### src/rtl/seu_voter_pkg.sv
// Shared types and helpers for the TMR word voter and its per-lane health FSMs.
package seu_voter_pkg;

    localparam int NUM_LANES = 3;

    typedef enum logic [1:0] {
        HEALTHY = 2'd0,
        SUSPECT = 2'd1,
        RETIRED = 2'd2
    } lane_state_e;

    typedef struct packed {
        logic                 err1;
        logic                 err2;
        logic [NUM_LANES-1:0] lane_err;
    } vote_status_t;

    function automatic logic [1:0] count_retired(input logic [NUM_LANES-1:0] retired);
        count_retired = {1'b0, retired[0]} + {1'b0, retired[1]} + {1'b0, retired[2]};
    endfunction

endpackage

### src/rtl/tmr_voter_lane_fsm.sv
// Health tracker for one redundant lane: counts consecutive attributed mismatches
// and retires the lane once the run reaches FAULT_THRESH.
module tmr_voter_lane_fsm
    import seu_voter_pkg::*;
#(
    parameter int CNT_WIDTH    = 8,
    parameter int FAULT_THRESH = 4
) (
    input  logic        clk_i,
    input  logic        rst_i,
    input  logic        valid,
    input  logic        attributed,
    input  logic        unattrib_err2,
    input  logic        clear,
    output lane_state_e state,
    output logic        retired
);

    localparam logic [CNT_WIDTH-1:0] THRESH  = CNT_WIDTH'(FAULT_THRESH);
    localparam logic [CNT_WIDTH-1:0] RUN_ONE = CNT_WIDTH'(1);

    lane_state_e          state_r;
    lane_state_e          state_s;
    logic [CNT_WIDTH-1:0] run_r;
    logic [CNT_WIDTH-1:0] run_s;

    // State and run-length registers.
    always_ff @(posedge clk_i) begin
        if (rst_i) begin
            state_r <= HEALTHY;
            run_r   <= {CNT_WIDTH{1'b0}};
        end else begin
            state_r <= state_s;
            run_r   <= run_s;
        end
    end

    // Next-state logic; clear overrides any update from a coincident sample.
    always_comb begin
        state_s = state_r;
        run_s   = run_r;
        if (clear) begin
            state_s = HEALTHY;
            run_s   = {CNT_WIDTH{1'b0}};
        end else if (valid) begin
            case (state_r)
                HEALTHY: begin
                    if (attributed) begin
                        run_s   = RUN_ONE;
                        state_s = (RUN_ONE >= THRESH) ? RETIRED : SUSPECT;
                    end else begin
                        state_s = HEALTHY;
                    end
                end
                SUSPECT: begin
                    if (attributed) begin
                        run_s   = run_r + RUN_ONE;
                        state_s = ((run_r + RUN_ONE) >= THRESH) ? RETIRED : SUSPECT;
                    end else if (!unattrib_err2) begin
                        state_s = HEALTHY;
                        run_s   = {CNT_WIDTH{1'b0}};
                    end else begin
                        state_s = SUSPECT;
                    end
                end
                RETIRED: begin
                    state_s = RETIRED;
                end
                default: begin
                    state_s = HEALTHY;
                    run_s   = {CNT_WIDTH{1'b0}};
                end
            endcase
        end else begin
            state_s = state_r;
        end
    end

    assign state   = state_r;
    assign retired = (state_r == RETIRED);

endmodule

### src/rtl/tmr_voter_monitor.sv
// Registered TMR word voter with per-lane health tracking and degraded 2-lane mode.
// Define TMR_VOTER_CNT_EN to build the saturating error1/error2 event counters.
module tmr_voter_monitor
    import seu_voter_pkg::*;
#(
    parameter int IN_WIDTH     = 32,
    parameter int CNT_WIDTH    = 8,
    parameter int FAULT_THRESH = 4
) (
    input  logic                 clk_i,
    input  logic                 rst_i,
    input  logic                 valid_i,
    input  logic [IN_WIDTH-1:0]  in0_i,
    input  logic [IN_WIDTH-1:0]  in1_i,
    input  logic [IN_WIDTH-1:0]  in2_i,
    input  logic                 clear_i,
    output logic                 valid_o,
    output logic [IN_WIDTH-1:0]  out_o,
    output logic                 error1_o,
    output logic                 error2_o,
    output logic [2:0]           lane_err_o,
    output logic [2:0]           lane_faulty_o,
    output logic [CNT_WIDTH-1:0] err1_cnt_o,
    output logic [CNT_WIDTH-1:0] err2_cnt_o
);

    lane_state_e          lane_state_s [NUM_LANES];
    logic [NUM_LANES-1:0] retired_s;
    vote_status_t         vote_s;
    logic [IN_WIDTH-1:0]  vote_word_s;
    logic [IN_WIDTH-1:0]  pair_a_s;
    logic [IN_WIDTH-1:0]  pair_b_s;
    logic                 eq01_s;
    logic                 eq02_s;
    logic                 eq12_s;

    assign eq01_s = (in0_i == in1_i);
    assign eq02_s = (in0_i == in2_i);
    assign eq12_s = (in1_i == in2_i);

    // Majority vote over the lanes that are not retired at the time of the sample.
    always_comb begin
        vote_word_s     = in0_i;
        vote_s.err1     = 1'b0;
        vote_s.err2     = 1'b0;
        vote_s.lane_err = 3'b000;
        pair_a_s        = in0_i;
        pair_b_s        = in1_i;
        case (count_retired(retired_s))
            2'd0: begin
                if (eq01_s && eq02_s) begin
                    vote_word_s = in0_i;
                end else if (eq01_s) begin
                    vote_s.err1     = 1'b1;
                    vote_s.lane_err = 3'b100;
                end else if (eq02_s) begin
                    vote_s.err1     = 1'b1;
                    vote_s.lane_err = 3'b010;
                end else if (eq12_s) begin
                    vote_word_s     = in1_i;
                    vote_s.err1     = 1'b1;
                    vote_s.lane_err = 3'b001;
                end else begin
                    vote_s.err1 = 1'b1;
                    vote_s.err2 = 1'b1;
                end
            end
            2'd1: begin
                if (retired_s[0]) begin
                    pair_a_s = in1_i;
                    pair_b_s = in2_i;
                end else if (retired_s[1]) begin
                    pair_a_s = in0_i;
                    pair_b_s = in2_i;
                end else begin
                    pair_a_s = in0_i;
                    pair_b_s = in1_i;
                end
                vote_word_s = pair_a_s;
                if (pair_a_s != pair_b_s) begin
                    vote_s.err1 = 1'b1;
                    vote_s.err2 = 1'b1;
                end else begin
                    vote_s.err1 = 1'b0;
                end
            end
            default: begin
                vote_s.err2 = 1'b1;
                if (!retired_s[0]) begin
                    vote_word_s = in0_i;
                end else if (!retired_s[1]) begin
                    vote_word_s = in1_i;
                end else if (!retired_s[2]) begin
                    vote_word_s = in2_i;
                end else begin
                    vote_word_s = in0_i;
                end
            end
        endcase
    end

    for (genvar gi = 0; gi < NUM_LANES; gi++) begin : g_lane
        tmr_voter_lane_fsm #(
            .CNT_WIDTH    (CNT_WIDTH),
            .FAULT_THRESH (FAULT_THRESH)
        ) u_lane (
            .clk_i         (clk_i),
            .rst_i         (rst_i),
            .valid         (valid_i),
            .attributed    (vote_s.lane_err[gi]),
            .unattrib_err2 (vote_s.err2),
            .clear         (clear_i),
            .state         (lane_state_s[gi]),
            .retired       (retired_s[gi])
        );
        assign lane_faulty_o[gi] = (lane_state_s[gi] == RETIRED);
    end

    // Output and status registers; data fields load only with a valid sample.
    always_ff @(posedge clk_i) begin
        if (rst_i) begin
            valid_o    <= 1'b0;
            out_o      <= {IN_WIDTH{1'b0}};
            error1_o   <= 1'b0;
            error2_o   <= 1'b0;
            lane_err_o <= 3'b000;
        end else begin
            valid_o <= valid_i;
            if (valid_i) begin
                out_o      <= vote_word_s;
                error1_o   <= vote_s.err1;
                error2_o   <= vote_s.err2;
                lane_err_o <= vote_s.lane_err;
            end
        end
    end

`ifdef TMR_VOTER_CNT_EN
    localparam logic [CNT_WIDTH-1:0] CNT_MAX = {CNT_WIDTH{1'b1}};
    localparam logic [CNT_WIDTH-1:0] CNT_ONE = CNT_WIDTH'(1);

    logic [CNT_WIDTH-1:0] err1_cnt_r;
    logic [CNT_WIDTH-1:0] err2_cnt_r;

    // Saturating event counters; clear beats a coincident increment.
    always_ff @(posedge clk_i) begin
        if (rst_i || clear_i) begin
            err1_cnt_r <= {CNT_WIDTH{1'b0}};
            err2_cnt_r <= {CNT_WIDTH{1'b0}};
        end else if (valid_i) begin
            if (vote_s.err1 && (err1_cnt_r != CNT_MAX)) begin
                err1_cnt_r <= err1_cnt_r + CNT_ONE;
            end
            if (vote_s.err2 && (err2_cnt_r != CNT_MAX)) begin
                err2_cnt_r <= err2_cnt_r + CNT_ONE;
            end
        end
    end

    assign err1_cnt_o = err1_cnt_r;
    assign err2_cnt_o = err2_cnt_r;
`else
    assign err1_cnt_o = {CNT_WIDTH{1'b0}};
    assign err2_cnt_o = {CNT_WIDTH{1'b0}};
`endif

endmodule

### config.mk
export PLATFORM = ihp-sg13g2
export DESIGN_NAME = tmr_voter_monitor
export DESIGN_NICKNAME = d
export VERILOG_FILES = /design/src/rtl/seu_voter_pkg.sv /design/src/rtl/tmr_voter_lane_fsm.sv /design/src/rtl/tmr_voter_monitor.sv
export SDC_FILE = /design/constraint.sdc
export NUM_CORES = 1
export LEC_CHECK = 0
export ABC_CLOCK_PERIOD_IN_PS = 3500
export BUFFER_PORTS_ARGS = -buffer_cell sg13g2_buf_4
export CAP_MARGIN = 30
export CORE_MARGIN = 24
export CORE_UTILIZATION = 35
export DETAILED_ROUTE_END_ITERATION = 10
export MAX_ROUTING_LAYER = Metal4
export RECOVER_POWER = 25
export SYNTH_ARGS = -nofsm -noshare
export SYNTH_HDL_FRONTEND = slang
export SYNTH_SLANG_ARGS = --single-unit
### constraint.sdc
create_clock -name clk_i -period 3.5 [get_ports clk_i]
set_input_delay 0 -clock clk_i [delete_from_list [all_inputs] [get_ports clk_i]]
set_output_delay 0 -clock clk_i [all_outputs]
set_load 0.03 [all_outputs]
==> results.py, run 1 <==
metrics = {
    "route": {
        "detail_route.vias_per_cell": 6.06,
        "via_count": 6487,
        "final_antenna_net_count": 0,
        "drt_drc_violations_left": 0,
        "first_iter_violations": 449,
        "average_wire_per_cell_in_the_routed_design_um": 29.8,
        "wl_um": 32000,
        "detailedRoute.firstPassIterationCount": 5,
    },
    "sta": {
        "finalHoldViolations": 0,
        "slew_worst_pin_ns": 0.469,
        "maxSlewViolCount": 0,
        "skew_ns": 0.0114,
        "final_period_minus_worst_setup_slack_ns": 2.54,
        "timing.final.setup_violations": 0,
        "fmaxAchievable_mhz": 393,
        "whs_ns": 0.0140,
        "grt_setup_unrepaired": "false",
        "final_min_period_over_clock_period": 0.726,
        "pins_over_their_fanout_limit": 1,
        "fin_setup_tns_ns": 0,
        "timing.max_slew.rel_slack": 0.813,
    },
    "power": {
        "pwr_density_cell_nw_per_um2": 168,
        "p_leak_nw": 1100,
        "peakVddDrop_mv": 7.06,
        "total_power_mw": 2.46,
    },
    "setup_path": {
        "timing.critical_path.buf_inv": 5,
        "crit_path_start_kind": "register",
        "crit_path_cell_trace": "nand2b_2 > inv_4 > buf_1 > buf_1 > nor2_1 > a21oi_1 > buf_1 > nand2_1 > a21oi_1 > dlygate4sd3_1",
        "critical_path.slowest_cell": "sg13g2_dlygate4sd3_1",
        "critical_path.max_stage_delay_ns": 0.41,
        "endpoint_arrival_time_on_the_critical_path_ns": 2.71,
        "crit_top_cell": "sg13g2_buf_1",
        "timing.setup.critical_path_class": "register to register",
        "cp_data_required_time_ns": 3.67,
        "critical_path.endpoint_type": "register",
        "path_max_fanout": 8,
        "family_of_cells_with_the_greatest_summed_delay_on_the_critical_path": "buffers and inverters",
    },
    "yosys": {
        "synthesis.area_um2": 11000,
        "synth.yosys.warnings": 1,
        "ys_types": 40,
        "synth.ff_latch_count": 68,
        "syn_area_per_cell_um2": 13.7,
        "synthMuxAreaShare": 0.0331,
        "post_synth_and_or_nand_nor_area_fraction": 0.238,
        "parity_gate_share_of_the_synthesized_area_counting_xor_and_xnor_cells": 0.135,
        "main_combinational_cell_family_by_area_after_synthesis": "simple AND/OR/NAND/NOR gates",
        "synth_compound_area_frac": 0.195,
        "synth_sequential_area_ratio": 0.303,
        "synthCells": 804,
    },
    "final_layout": {
        "nFillCells": 1858,
        "syn2layout_area_growth_pct": 33.0,
        "finish.instance_area_um2": 14600,
        "post_route_cells_drive_above_1_share": 0.134,
        "combined_area_of_the_multi_input_logic_cells_um2": 6610,
        "seqCellArea_um2": 3330,
        "fin_nets": 1161,
        "stdcell_count": 1071,
        "antenna-diode-count": 0,
    },
    "outcome": {
        "outcome": "complete, but fails checks",
        "failed_checks": "fanout limit",
    },
    "placement": {
        "place.port_buffers": 140,
        "gpl.final_weighted_congestion": 0.666,
        "dpl.hpwl_um": 25900,
        "placedCellCount": 987,
        "detailed_place.area_um2": 13100,
    },
    "global_routing": {
        "grt_pass1_vias": 6622,
        "antenna_found_initial": 0,
        "grt_overflow": 0,
        "grt_first_pass_wirelength_um": 47400,
        "maximum_number_of_pins_on_one_net_before_global_route_repair": 17,
        "global_route.usage.total": 0.115,
    },
    "floorplan": {
        "num_io_pins": 157,
        "start_util": 0.357,
        "floorplan.rows": 46,
        "well_tap_count": 0,
        "die_h_um": 225,
        "total_die_area_um2": 50800,
        "floorplan.die.width_um": 225,
        "fp.coreArea_um2": 30800,
    },
    "run": {
        "drv.max_cap_violation_count": 0,
    },
    "clock_tree": {
        "clk_pin_slew_worst_paths_ns": 0.03,
        "ctsHtreeMaxLevel": 4,
        "worst_skew_pair.late_latency_ns": 0.30,
        "cts_tree": "built",
        "tritoncts_num_sinks": 68,
        "number_of_buffers_inserted_by_post_cts_setup_repair": 0,
        "cts-root-to-sink-buffers": 2,
        "clock-root-buffer": "sg13g2_buf_8",
        "numCtsBuffers": 17,
        "cts-resized-gates": 0,
    },
    "min_path": {
        "worst_hold_path_type": "input pin to register",
    },
}
==> state kept, by name, indices dropped and copies added (netlist names) <==
register / cells
error1_o: 1
error2_o: 1
g_lane.u_lane.run_r: 24
g_lane.u_lane.state: 6
lane_err_o: 3
out_o: 32
valid_o: 1
==> final timing paths <==
path	from	end	slack [ns]	depth (start not counted)
worst min register to register	out_o[28]	out_o[28]	0.28	2
worst max-delay path	g_lane[1].u_lane.state[0]	out_o[6]	0.96	10
worst min-delay path	in2_i[28]	out_o[28]	0.01	5
worst max register to register	g_lane[1].u_lane.state[0]	out_o[6]	0.96	10
==> power by group <==
part | switching, mW | internal [mW]
registers | 0.00867 | 1.08
clock network | 0.304 | 0.694
logic | 0.198 | 0.175
==> cells by family (layout without fill, tap and decap cells) <==
family / count (synthesis) / in the layout
compound gates: 207 / 207
other cells: 2 / 84
flops: 68 / 68
mux: 19 / 19
simple gates: 285 / 285
xor+xnor: 102 / 102
buf+inv: 121 / 306
==> Yosys cell counts <==
master | n | area [µm²]
sg13g2_a21o_1 | 18 | 229
sg13g2_a21oi_1 | 74 | 671
sg13g2_a21oi_2 | 2 | 29.0
sg13g2_a221oi_1 | 32 | 464
sg13g2_a22oi_1 | 8 | 86.8
sg13g2_and2_1 | 16 | 145
sg13g2_and3_1 | 4 | 50.8
sg13g2_and4_1 | 8 | 116
sg13g2_buf_1 | 58 | 421
sg13g2_buf_16 | 2 | 90.7
sg13g2_buf_2 | 12 | 109
sg13g2_buf_4 | 9 | 131
sg13g2_buf_8 | 4 | 94.3
sg13g2_dfrbpq_1 | 68 | 3330
sg13g2_inv_1 | 34 | 185
sg13g2_inv_4 | 2 | 21.8
sg13g2_mux2_1 | 18 | 327
sg13g2_mux4_1 | 1 | 38.1
sg13g2_nand2_1 | 67 | 486
sg13g2_nand2_2 | 2 | 21.8
sg13g2_nand2b_1 | 22 | 200
sg13g2_nand2b_2 | 1 | 14.5
sg13g2_nand3_1 | 24 | 218
sg13g2_nand3b_1 | 12 | 152
sg13g2_nand4_1 | 21 | 229
sg13g2_nor2_1 | 42 | 305
sg13g2_nor2_2 | 2 | 21.8
sg13g2_nor2b_1 | 9 | 81.6
sg13g2_nor3_1 | 31 | 281
sg13g2_nor3_2 | 2 | 32.7
sg13g2_nor4_1 | 14 | 152
sg13g2_nor4_2 | 2 | 43.5
sg13g2_o21ai_1 | 73 | 662
sg13g2_or2_1 | 2 | 18.1
sg13g2_or3_1 | 3 | 38.1
sg13g2_or4_1 | 1 | 14.5
sg13g2_tiehi | 1 | 7.26
sg13g2_tielo | 1 | 7.26
sg13g2_xnor2_1 | 64 | 929
sg13g2_xor2_1 | 38 | 552
==> tightest hold or removal path: cells and delay by family <==
kind	cells	cell delay [ns]
AOI/OAI and AO/OA	2	0.12
buffers and inverters	2	0.11
and+or+nand+nor	1	0.04
==> layer usage <==
layer	routed length (µm)	part of all wire	GRT usage
Metal4	1330	0.041	0.00232
Metal3	15000	0.47	0.139
Metal5	0	0	-
Metal2	15600	0.49	0.196
==> through the flow <==
stage	util	worst slack, ns
floorplan	-	1.62
global placement	0.426	1.11
detailed placement	0.426	1.06
CTS	0.482	1.03
global route	0.475	0.829
finish	0.475	0.957
==> cell type report <==
| cell class | instances | share of cell area |
|---|---|---|
| repair buffers | 241 | 0.210 |
| clock buffers | 17 | 0.0512 |
| clock inverters | 12 | 0.00446 |
| multi-input cells | 613 | 0.451 |
| tie cells | 84 | 0.0416 |
| inverters | 36 | 0.0141 |
| flip-flops and latches | 68 | 0.228 |
==> cells in the final DEF (no fill, tap or decap), drive strengths merged, types with 18 or more instances in the layout <==
cell type	n
buf	203
a21oi	76
o21ai	73
nand2	69
dfrbpq	68
tiehi	68
xnor2	64
dlygate4sd3	55
inv	48
nor2	44
xor2	38
nor3	33
a221oi	32
nand3	24
nand2b	23
nand4	21
mux2	18
a21o	18
==> timing repair <==
action	CTS	global route
endpoints found under the hold margin	30	0
hold buffers	55	0
endpoints found under the setup margin	0	0
(Power assumes the default switching activity.)
==> run 2, diff against run 1 <==
- ABC_CLOCK_PERIOD_IN_PS: 3500 -> 2100
- clock period: 3.5 -> 2.1 ns (I/O delays scaled with it)
==> results.py, run 2 (synthesis gave the netlist of run 1 again) <==
metrics = {
    "power": {
        "net_switching_power_mw": 0.853,
        "pwr_density_cell_nw_per_um2": 273,
        "share_clk_of_total_power": 0.406,
        "combPwrFrac": 0.152,
        "peakVddDrop_mv": 4.23,
        "internal_power_mw": 3.25,
        "p_leak_nw": 1080,
        "power.sequential.fraction": 0.442,
        "power.share.switching": 0.208,
    },
    "final_layout": {
        "regMostFlops": "out_o",
        "layout_commonest_cell": "sg13g2_buf_4",
        "final_core_util": 0.489,
        "fin_nets": 1200,
        "most-common-layout-cells": "sg13g2_buf_4 (117), sg13g2_buf_1 (98), sg13g2_a21oi_1 (73), sg13g2_o21ai_1 (73)",
        "number_of_flip_flops_in_the_largest_register": 32,
        "syn2layout_area_growth_pct": 36.8,
        "finish.instance_area_um2": 15100,
        "nFillCells": 1881,
        "post_route_cells_drive_above_1_share": 0.148,
        "antenna-diode-count": 0,
        "stdcell_count": 1110,
    },
    "clock_tree": {
        "tritoncts_num_sinks": 68,
        "ctsHtreeMaxLevel": 4,
        "cts-root-to-sink-buffers": 2,
        "numCtsBuffers": 17,
        "cts_tree": "built",
        "clk_pin_slew_worst_paths_ns": 0.03,
        "worst_skew_pair.late_latency_ns": 0.30,
        "clock-root-buffer": "sg13g2_buf_8",
    },
    "floorplan": {
        "start_util": 0.357,
        "num_io_pins": 157,
        "well_tap_count": 0,
        "die_h_um": 225,
        "total_die_area_um2": 50800,
        "fp.coreArea_um2": 30800,
        "floorplan.die.width_um": 225,
        "floorplan.rows": 46,
    },
    "sta": {
        "timing.max_slew.rel_slack": 0.835,
        "pins_over_their_fanout_limit": 1,
        "skew_ns": 0.00714,
        "final_critical_path_setup_slack_ns": 0.0922,
        "fmaxAchievable_mhz": 498,
        "timing.final.setup_violations": 0,
        "grt_setup_unrepaired": "true",
        "whs_ns": 0.0164,
        "final_min_period_over_clock_period": 0.956,
        "slew_worst_pin_ns": 0.413,
        "final_period_minus_worst_setup_slack_ns": 2.01,
        "finalHoldViolations": 0,
        "maxSlewViolCount": 0,
    },
    "outcome": {
        "failed_checks": "fanout limit",
        "outcome": "complete, but fails checks",
    },
    "setup_path": {
        "reg2reg_from": "g_lane[1].u_lane.state[0]",
        "crit_path_start_kind": "register",
        "cp-startpoint": "g_lane[1].u_lane.state[0]",
        "cp_data_required_time_ns": 2.29,
        "endpoint_arrival_time_on_the_critical_path_ns": 2.19,
        "path_max_fanout": 8,
        "timing.setup.critical_path_class": "register to register",
        "critical_path.endpoint_type": "register",
    },
    "route": {
        "metal3_wirelength_um": 15100,
        "detail_route.vias_per_cell": 5.92,
        "drt_drc_violations_left": 0,
        "detailedRoute.firstPassIterationCount": 4,
        "uppermost_signal_routing_layer_after_detailed_routing": "Metal4",
        "via_count": 6570,
        "final_antenna_net_count": 0,
        "wirelength_metal2_um": 15900,
        "average_wire_per_cell_in_the_routed_design_um": 29.1,
        "first_iter_violations": 390,
        "wl_um": 32300,
        "metal4_length_um": 1300,
    },
    "placement": {
        "placedCellCount": 1018,
        "dpl_worst_slack_ns": 0.0979,
        "place.port_buffers": 140,
        "detailed_place.area_um2": 13400,
        "dpl.hpwl_um": 26500,
        "gpl.final_weighted_congestion": 0.677,
    },
    "global_routing": {
        "maximum_number_of_pins_on_one_net_before_global_route_repair": 17,
        "grt_overflow": 0,
        "global_route.usage.total": 0.117,
        "grt_first_pass_wirelength_um": 48000,
        "antenna_found_initial": 0,
        "grt_pass1_vias": 6775,
    },
    "run": {
        "drv.max_cap_violation_count": 0,
    },
    "min_path": {
        "timing.hold.worst.start": "clear_i",
        "worst_hold_path_type": "input pin to register",
    },
}
==> run 2: changes by cell type in the layout (fill, tap and decap cells not counted) <==
cell / delta
sg13g2_buf_1: +25
sg13g2_buf_2: +7
sg13g2_buf_4: +4
sg13g2_buf_8: +4
sg13g2_and4_1: -2
sg13g2_and4_2: +2
sg13g2_nor4_1: -2
sg13g2_nor4_2: +2
sg13g2_a21oi_1: -1
sg13g2_a21oi_2: +1
sg13g2_dlygate4sd3_1: -1
sg13g2_nand2b_1: -1
sg13g2_nand2b_2: +1
==> run 2: power by group through the flow <==
| stage | Combinational [mW] | Sequential [mW] | Clock (mW) |
|---|---|---|---|
| finish | 0.624 | 1.81 | 1.67 |
| global route | 0.676 | 1.82 | 1.76 |
| CTS | 0.632 | 1.81 | 1.69 |
| detailed placement | 0.562 | 1.83 | 0 |
| global placement | 0.560 | 1.83 | 0 |
| floorplan | 0.257 | 1.86 | 0 |
==> run 2: per-stage QoR <==
step | total power [mW] | TNS (ns)
2_1_floorplan | 2.12 | 0
3_3_place_gp | 2.39 | 0
3_5_place_dp | 2.39 | 0
4_1_cts | 4.14 | 0
5_1_grt | 4.25 | -0.0460
6_report | 4.10 | 0
==> run 2: critical path, stage by stage (launching register included) <==
cell and delay, ns:
sg13g2_dfrbpq_1 0.17, sg13g2_nand2b_2 0.14, sg13g2_inv_4 0.08, sg13g2_buf_8 0.09
sg13g2_mux2_1 0.16, sg13g2_mux2_1 0.14, sg13g2_nor4_1 0.05, sg13g2_and4_2 0.13
sg13g2_nand3_1 0.05, sg13g2_nand4_1 0.37, sg13g2_a21o_1 0.22, sg13g2_a21oi_2 0.15
sg13g2_a21o_1 0.14
==> run 2: what timing repair did <==
item | in CTS | in global routing
endpoints found under the setup margin | 0 | 40
setup buffers | 0 | 9
resized for setup | 0 | 9
hold endpoints to repair | 29 | 0
hold buffers | 54 | 0
==> run 2: layout make-up <==
cell class                 instances  area [µm²]  share of cell area
tie                               84         610              0.0405
timing repair buffer             280        3450               0.229
clock inverter                    12        65.3             0.00434
inverter                          36         207              0.0137
multi-input combinational        613        6650               0.441
sequential                        68        3330               0.221
clock buffer                      17         749              0.0498
==> run 2: final timing paths <==
| path | end | slack, ns | depth (start not counted) |
|---|---|---|---|
| min | g_lane[0].u_lane.run_r[3] | 0.02 | 4 |
| min reg2reg | out_o[28] | 0.28 | 2 |
| max reg2reg | g_lane[2].u_lane.run_r[7] | 0.09 | 12 |
| max | g_lane[2].u_lane.run_r[7] | 0.09 | 12 |
==> run 2: per-layer routing <==
layer | vias up | GRT usage
Metal5 | - | -
Metal1 | 3366 | -
Metal2 | 3020 | 0.200
Metal3 | 184 | 0.141
Metal4 | 0 | 0.00300
==> run 3, diff against run 2 <==
- ABC_CLOCK_PERIOD_IN_PS: 2100 -> 2600
- clock period: 2.1 -> 2.6 ns (I/O delays scaled with it)
==> results.py, run 3 (synthesis gave the netlist of run 1 again) <==
metrics = {
    "floorplan": {
        "floorplan.die.width_um": 225,
        "die_h_um": 225,
        "fp.coreArea_um2": 30800,
        "total_die_area_um2": 50800,
        "floorplan.rows": 46,
        "num_io_pins": 157,
        "start_util": 0.357,
        "well_tap_count": 0,
    },
    "final_layout": {
        "most-common-layout-cells": "sg13g2_buf_4 (113), sg13g2_buf_1 (82), sg13g2_a21oi_1 (74)",
        "syn2layout_area_growth_pct": 33.7,
        "final_core_util": 0.478,
        "antenna-diode-count": 0,
        "finish.instance_area_um2": 14700,
        "regMostFlops": "out_o",
        "fin_nets": 1171,
        "number_of_flip_flops_in_the_largest_register": 32,
        "stdcell_count": 1081,
        "nFillCells": 1885,
        "post_route_cells_drive_above_1_share": 0.133,
        "layout_commonest_cell": "sg13g2_buf_4",
    },
    "sta": {
        "finalHoldViolations": 0,
        "pins_over_their_fanout_limit": 1,
        "timing.max_slew.rel_slack": 0.848,
        "skew_ns": 0.0116,
        "timing.final.setup_violations": 0,
        "fmaxAchievable_mhz": 417,
        "grt_setup_unrepaired": "false",
        "slew_worst_pin_ns": 0.382,
        "final_min_period_over_clock_period": 0.922,
        "whs_ns": 0.0256,
        "final_period_minus_worst_setup_slack_ns": 2.40,
        "fin_setup_tns_ns": 0,
        "maxSlewViolCount": 0,
    },
    "power": {
        "power.sequential.fraction": 0.442,
        "combPwrFrac": 0.152,
        "internal_power_mw": 2.63,
        "peakVddDrop_mv": 8.52,
        "power.share.switching": 0.207,
        "net_switching_power_mw": 0.685,
        "pwr_density_cell_nw_per_um2": 225,
        "p_leak_nw": 1090,
        "share_clk_of_total_power": 0.406,
    },
    "route": {
        "wl_um": 32100,
        "detail_route.vias_per_cell": 6.01,
        "detailedRoute.firstPassIterationCount": 5,
        "drt_drc_violations_left": 0,
        "first_iter_violations": 444,
        "final_antenna_net_count": 0,
        "via_count": 6500,
        "average_wire_per_cell_in_the_routed_design_um": 29.7,
    },
    "setup_path": {
        "path_max_fanout": 5,
        "critical_path.endpoint_type": "register",
        "critical_path.slowest_cell": "sg13g2_dlygate4sd3_1",
        "endpoint_arrival_time_on_the_critical_path_ns": 2.58,
        "reg2reg_setup_slack_ns": 0.22,
        "worstSetupPathDepth": 13,
        "timing.setup.critical_path_class": "input pin to register",
        "worstRegToRegCells": 10,
        "family_of_cells_with_the_greatest_summed_delay_on_the_critical_path": "buffers and inverters",
        "crit_path_cell_trace": "dlygate4sd3_1 > buf_4 > xnor2_1 > nand3_1 > nor4_1 > and4_1 > a21oi_1 > nor2_1 > buf_1 > buf_1 > a221oi_1 > a21oi_1 > dlygate4sd3_1",
        "crit_path_start_kind": "input pin",
        "timing.critical_path.buf_inv": 5,
        "cp_data_required_time_ns": 2.78,
        "critical_path.max_stage_delay_ns": 0.39,
        "reg2reg_from": "g_lane[0].u_lane.state[0]",
        "timing.rr.end": "out_o[0]",
    },
    "global_routing": {
        "global_route.usage.total": 0.116,
        "maximum_number_of_pins_on_one_net_before_global_route_repair": 17,
        "grt_overflow": 0,
        "grt_first_pass_wirelength_um": 47600,
        "grt_pass1_vias": 6798,
        "antenna_found_initial": 0,
    },
    "min_path": {
        "timing.hold.worst.start": "in1_i[11]",
        "min_path_cells": 3,
        "min_delay_worst_endpoint": "out_o[11]",
        "worst_hold_path_type": "input pin to register",
    },
    "clock_tree": {
        "tritoncts_num_sinks": 68,
        "ctsHtreeMaxLevel": 4,
        "clk_pin_slew_worst_paths_ns": 0.03,
        "worst_skew_pair.late_latency_ns": 0.30,
        "clock-root-buffer": "sg13g2_buf_8",
        "numCtsBuffers": 17,
        "cts-root-to-sink-buffers": 2,
        "cts_tree": "built",
    },
    "outcome": {
        "failed_checks": "fanout limit",
        "outcome": "complete, but fails checks",
    },
    "placement": {
        "placedCellCount": 997,
        "gpl.final_weighted_congestion": 0.674,
        "dpl.hpwl_um": 25900,
        "place.port_buffers": 140,
        "detailed_place.area_um2": 13200,
    },
    "run": {
        "drv.max_cap_violation_count": 0,
    },
}
==> run 3: area by class of cell <==
| class | instances | area, µm² | area share |
|---|---|---|---|
| Clock buffer | 17 | 749 | 0.0509 |
| Tie cell | 84 | 610 | 0.0414 |
| Clock inverter | 12 | 65.3 | 0.00444 |
| Sequential cell | 68 | 3330 | 0.226 |
| Inverter | 36 | 207 | 0.0141 |
| Multi-Input combinational cell | 613 | 6610 | 0.449 |
| Timing Repair Buffer | 251 | 3140 | 0.214 |
==> run 3: how the worst max path moves through the flow <==
| stage | slack, ns | from | endpoint |
|---|---|---|---|
| 6_report | 0.20 | in2_i[14] | out_o[21] |
| 4_1_cts | 0.26 | g_lane[0].u_lane.state[0] | out_o[0] |
| 3_3_place_gp | 0.40 | g_lane[0].u_lane.state[0] | g_lane[1].u_lane.run_r[5] |
| 5_1_grt | 0.09 | g_lane[0].u_lane.state[0] | out_o[0] |
| 3_5_place_dp | 0.33 | g_lane[0].u_lane.state[0] | g_lane[1].u_lane.run_r[5] |
| 2_1_floorplan | 0.72 | g_lane[1].u_lane.state[0] | g_lane[1].u_lane.run_r[7] |
==> run 3: through the flow <==
stage,power (mW),setup WS [ns]
after floorplan,1.71,0.724
final,3.31,0.203
after detailed placement,1.93,0.327
after global routing,3.43,0.0894
after CTS,3.34,0.263
after global placement,1.93,0.399
==> run 3: power by group through the flow <==
stage | Combinational [mW] | Sequential, mW | Clock (mW)
2_1_floorplan | 0.208 | 1.51 | 0
3_3_place_gp | 0.449 | 1.48 | 0
3_5_place_dp | 0.451 | 1.48 | 0
4_1_cts | 0.508 | 1.47 | 1.37
5_1_grt | 0.544 | 1.47 | 1.42
6_report | 0.504 | 1.46 | 1.34
==> run 3: layer usage <==
layer   vias up  share of wire  GRT usage  routed length (µm)
Metal1     3308              -          -                   -
Metal2     3020           0.50      0.198               15900
Metal3      172           0.46      0.140               14900
Metal4        0          0.041    0.00326                1300
Metal5        -              0          -                   0
==> run 3: what timing repair did <==
| item | CTS | global route |
|---|---|---|
| setup endpoints to repair | 0 | 0 |
| gates resized for setup | 0 | 0 |
| endpoints found under the hold margin | 29 | 1 |
| hold buffers | 53 | 2 |
| setup buffers | 0 | 0 |
==> run 3: tightest hold or removal path: cells and delay by family <==
family                 cells  cell delay [ns]
AOI/OAI and AO/OA          2             0.18
buffers and inverters      1             0.09
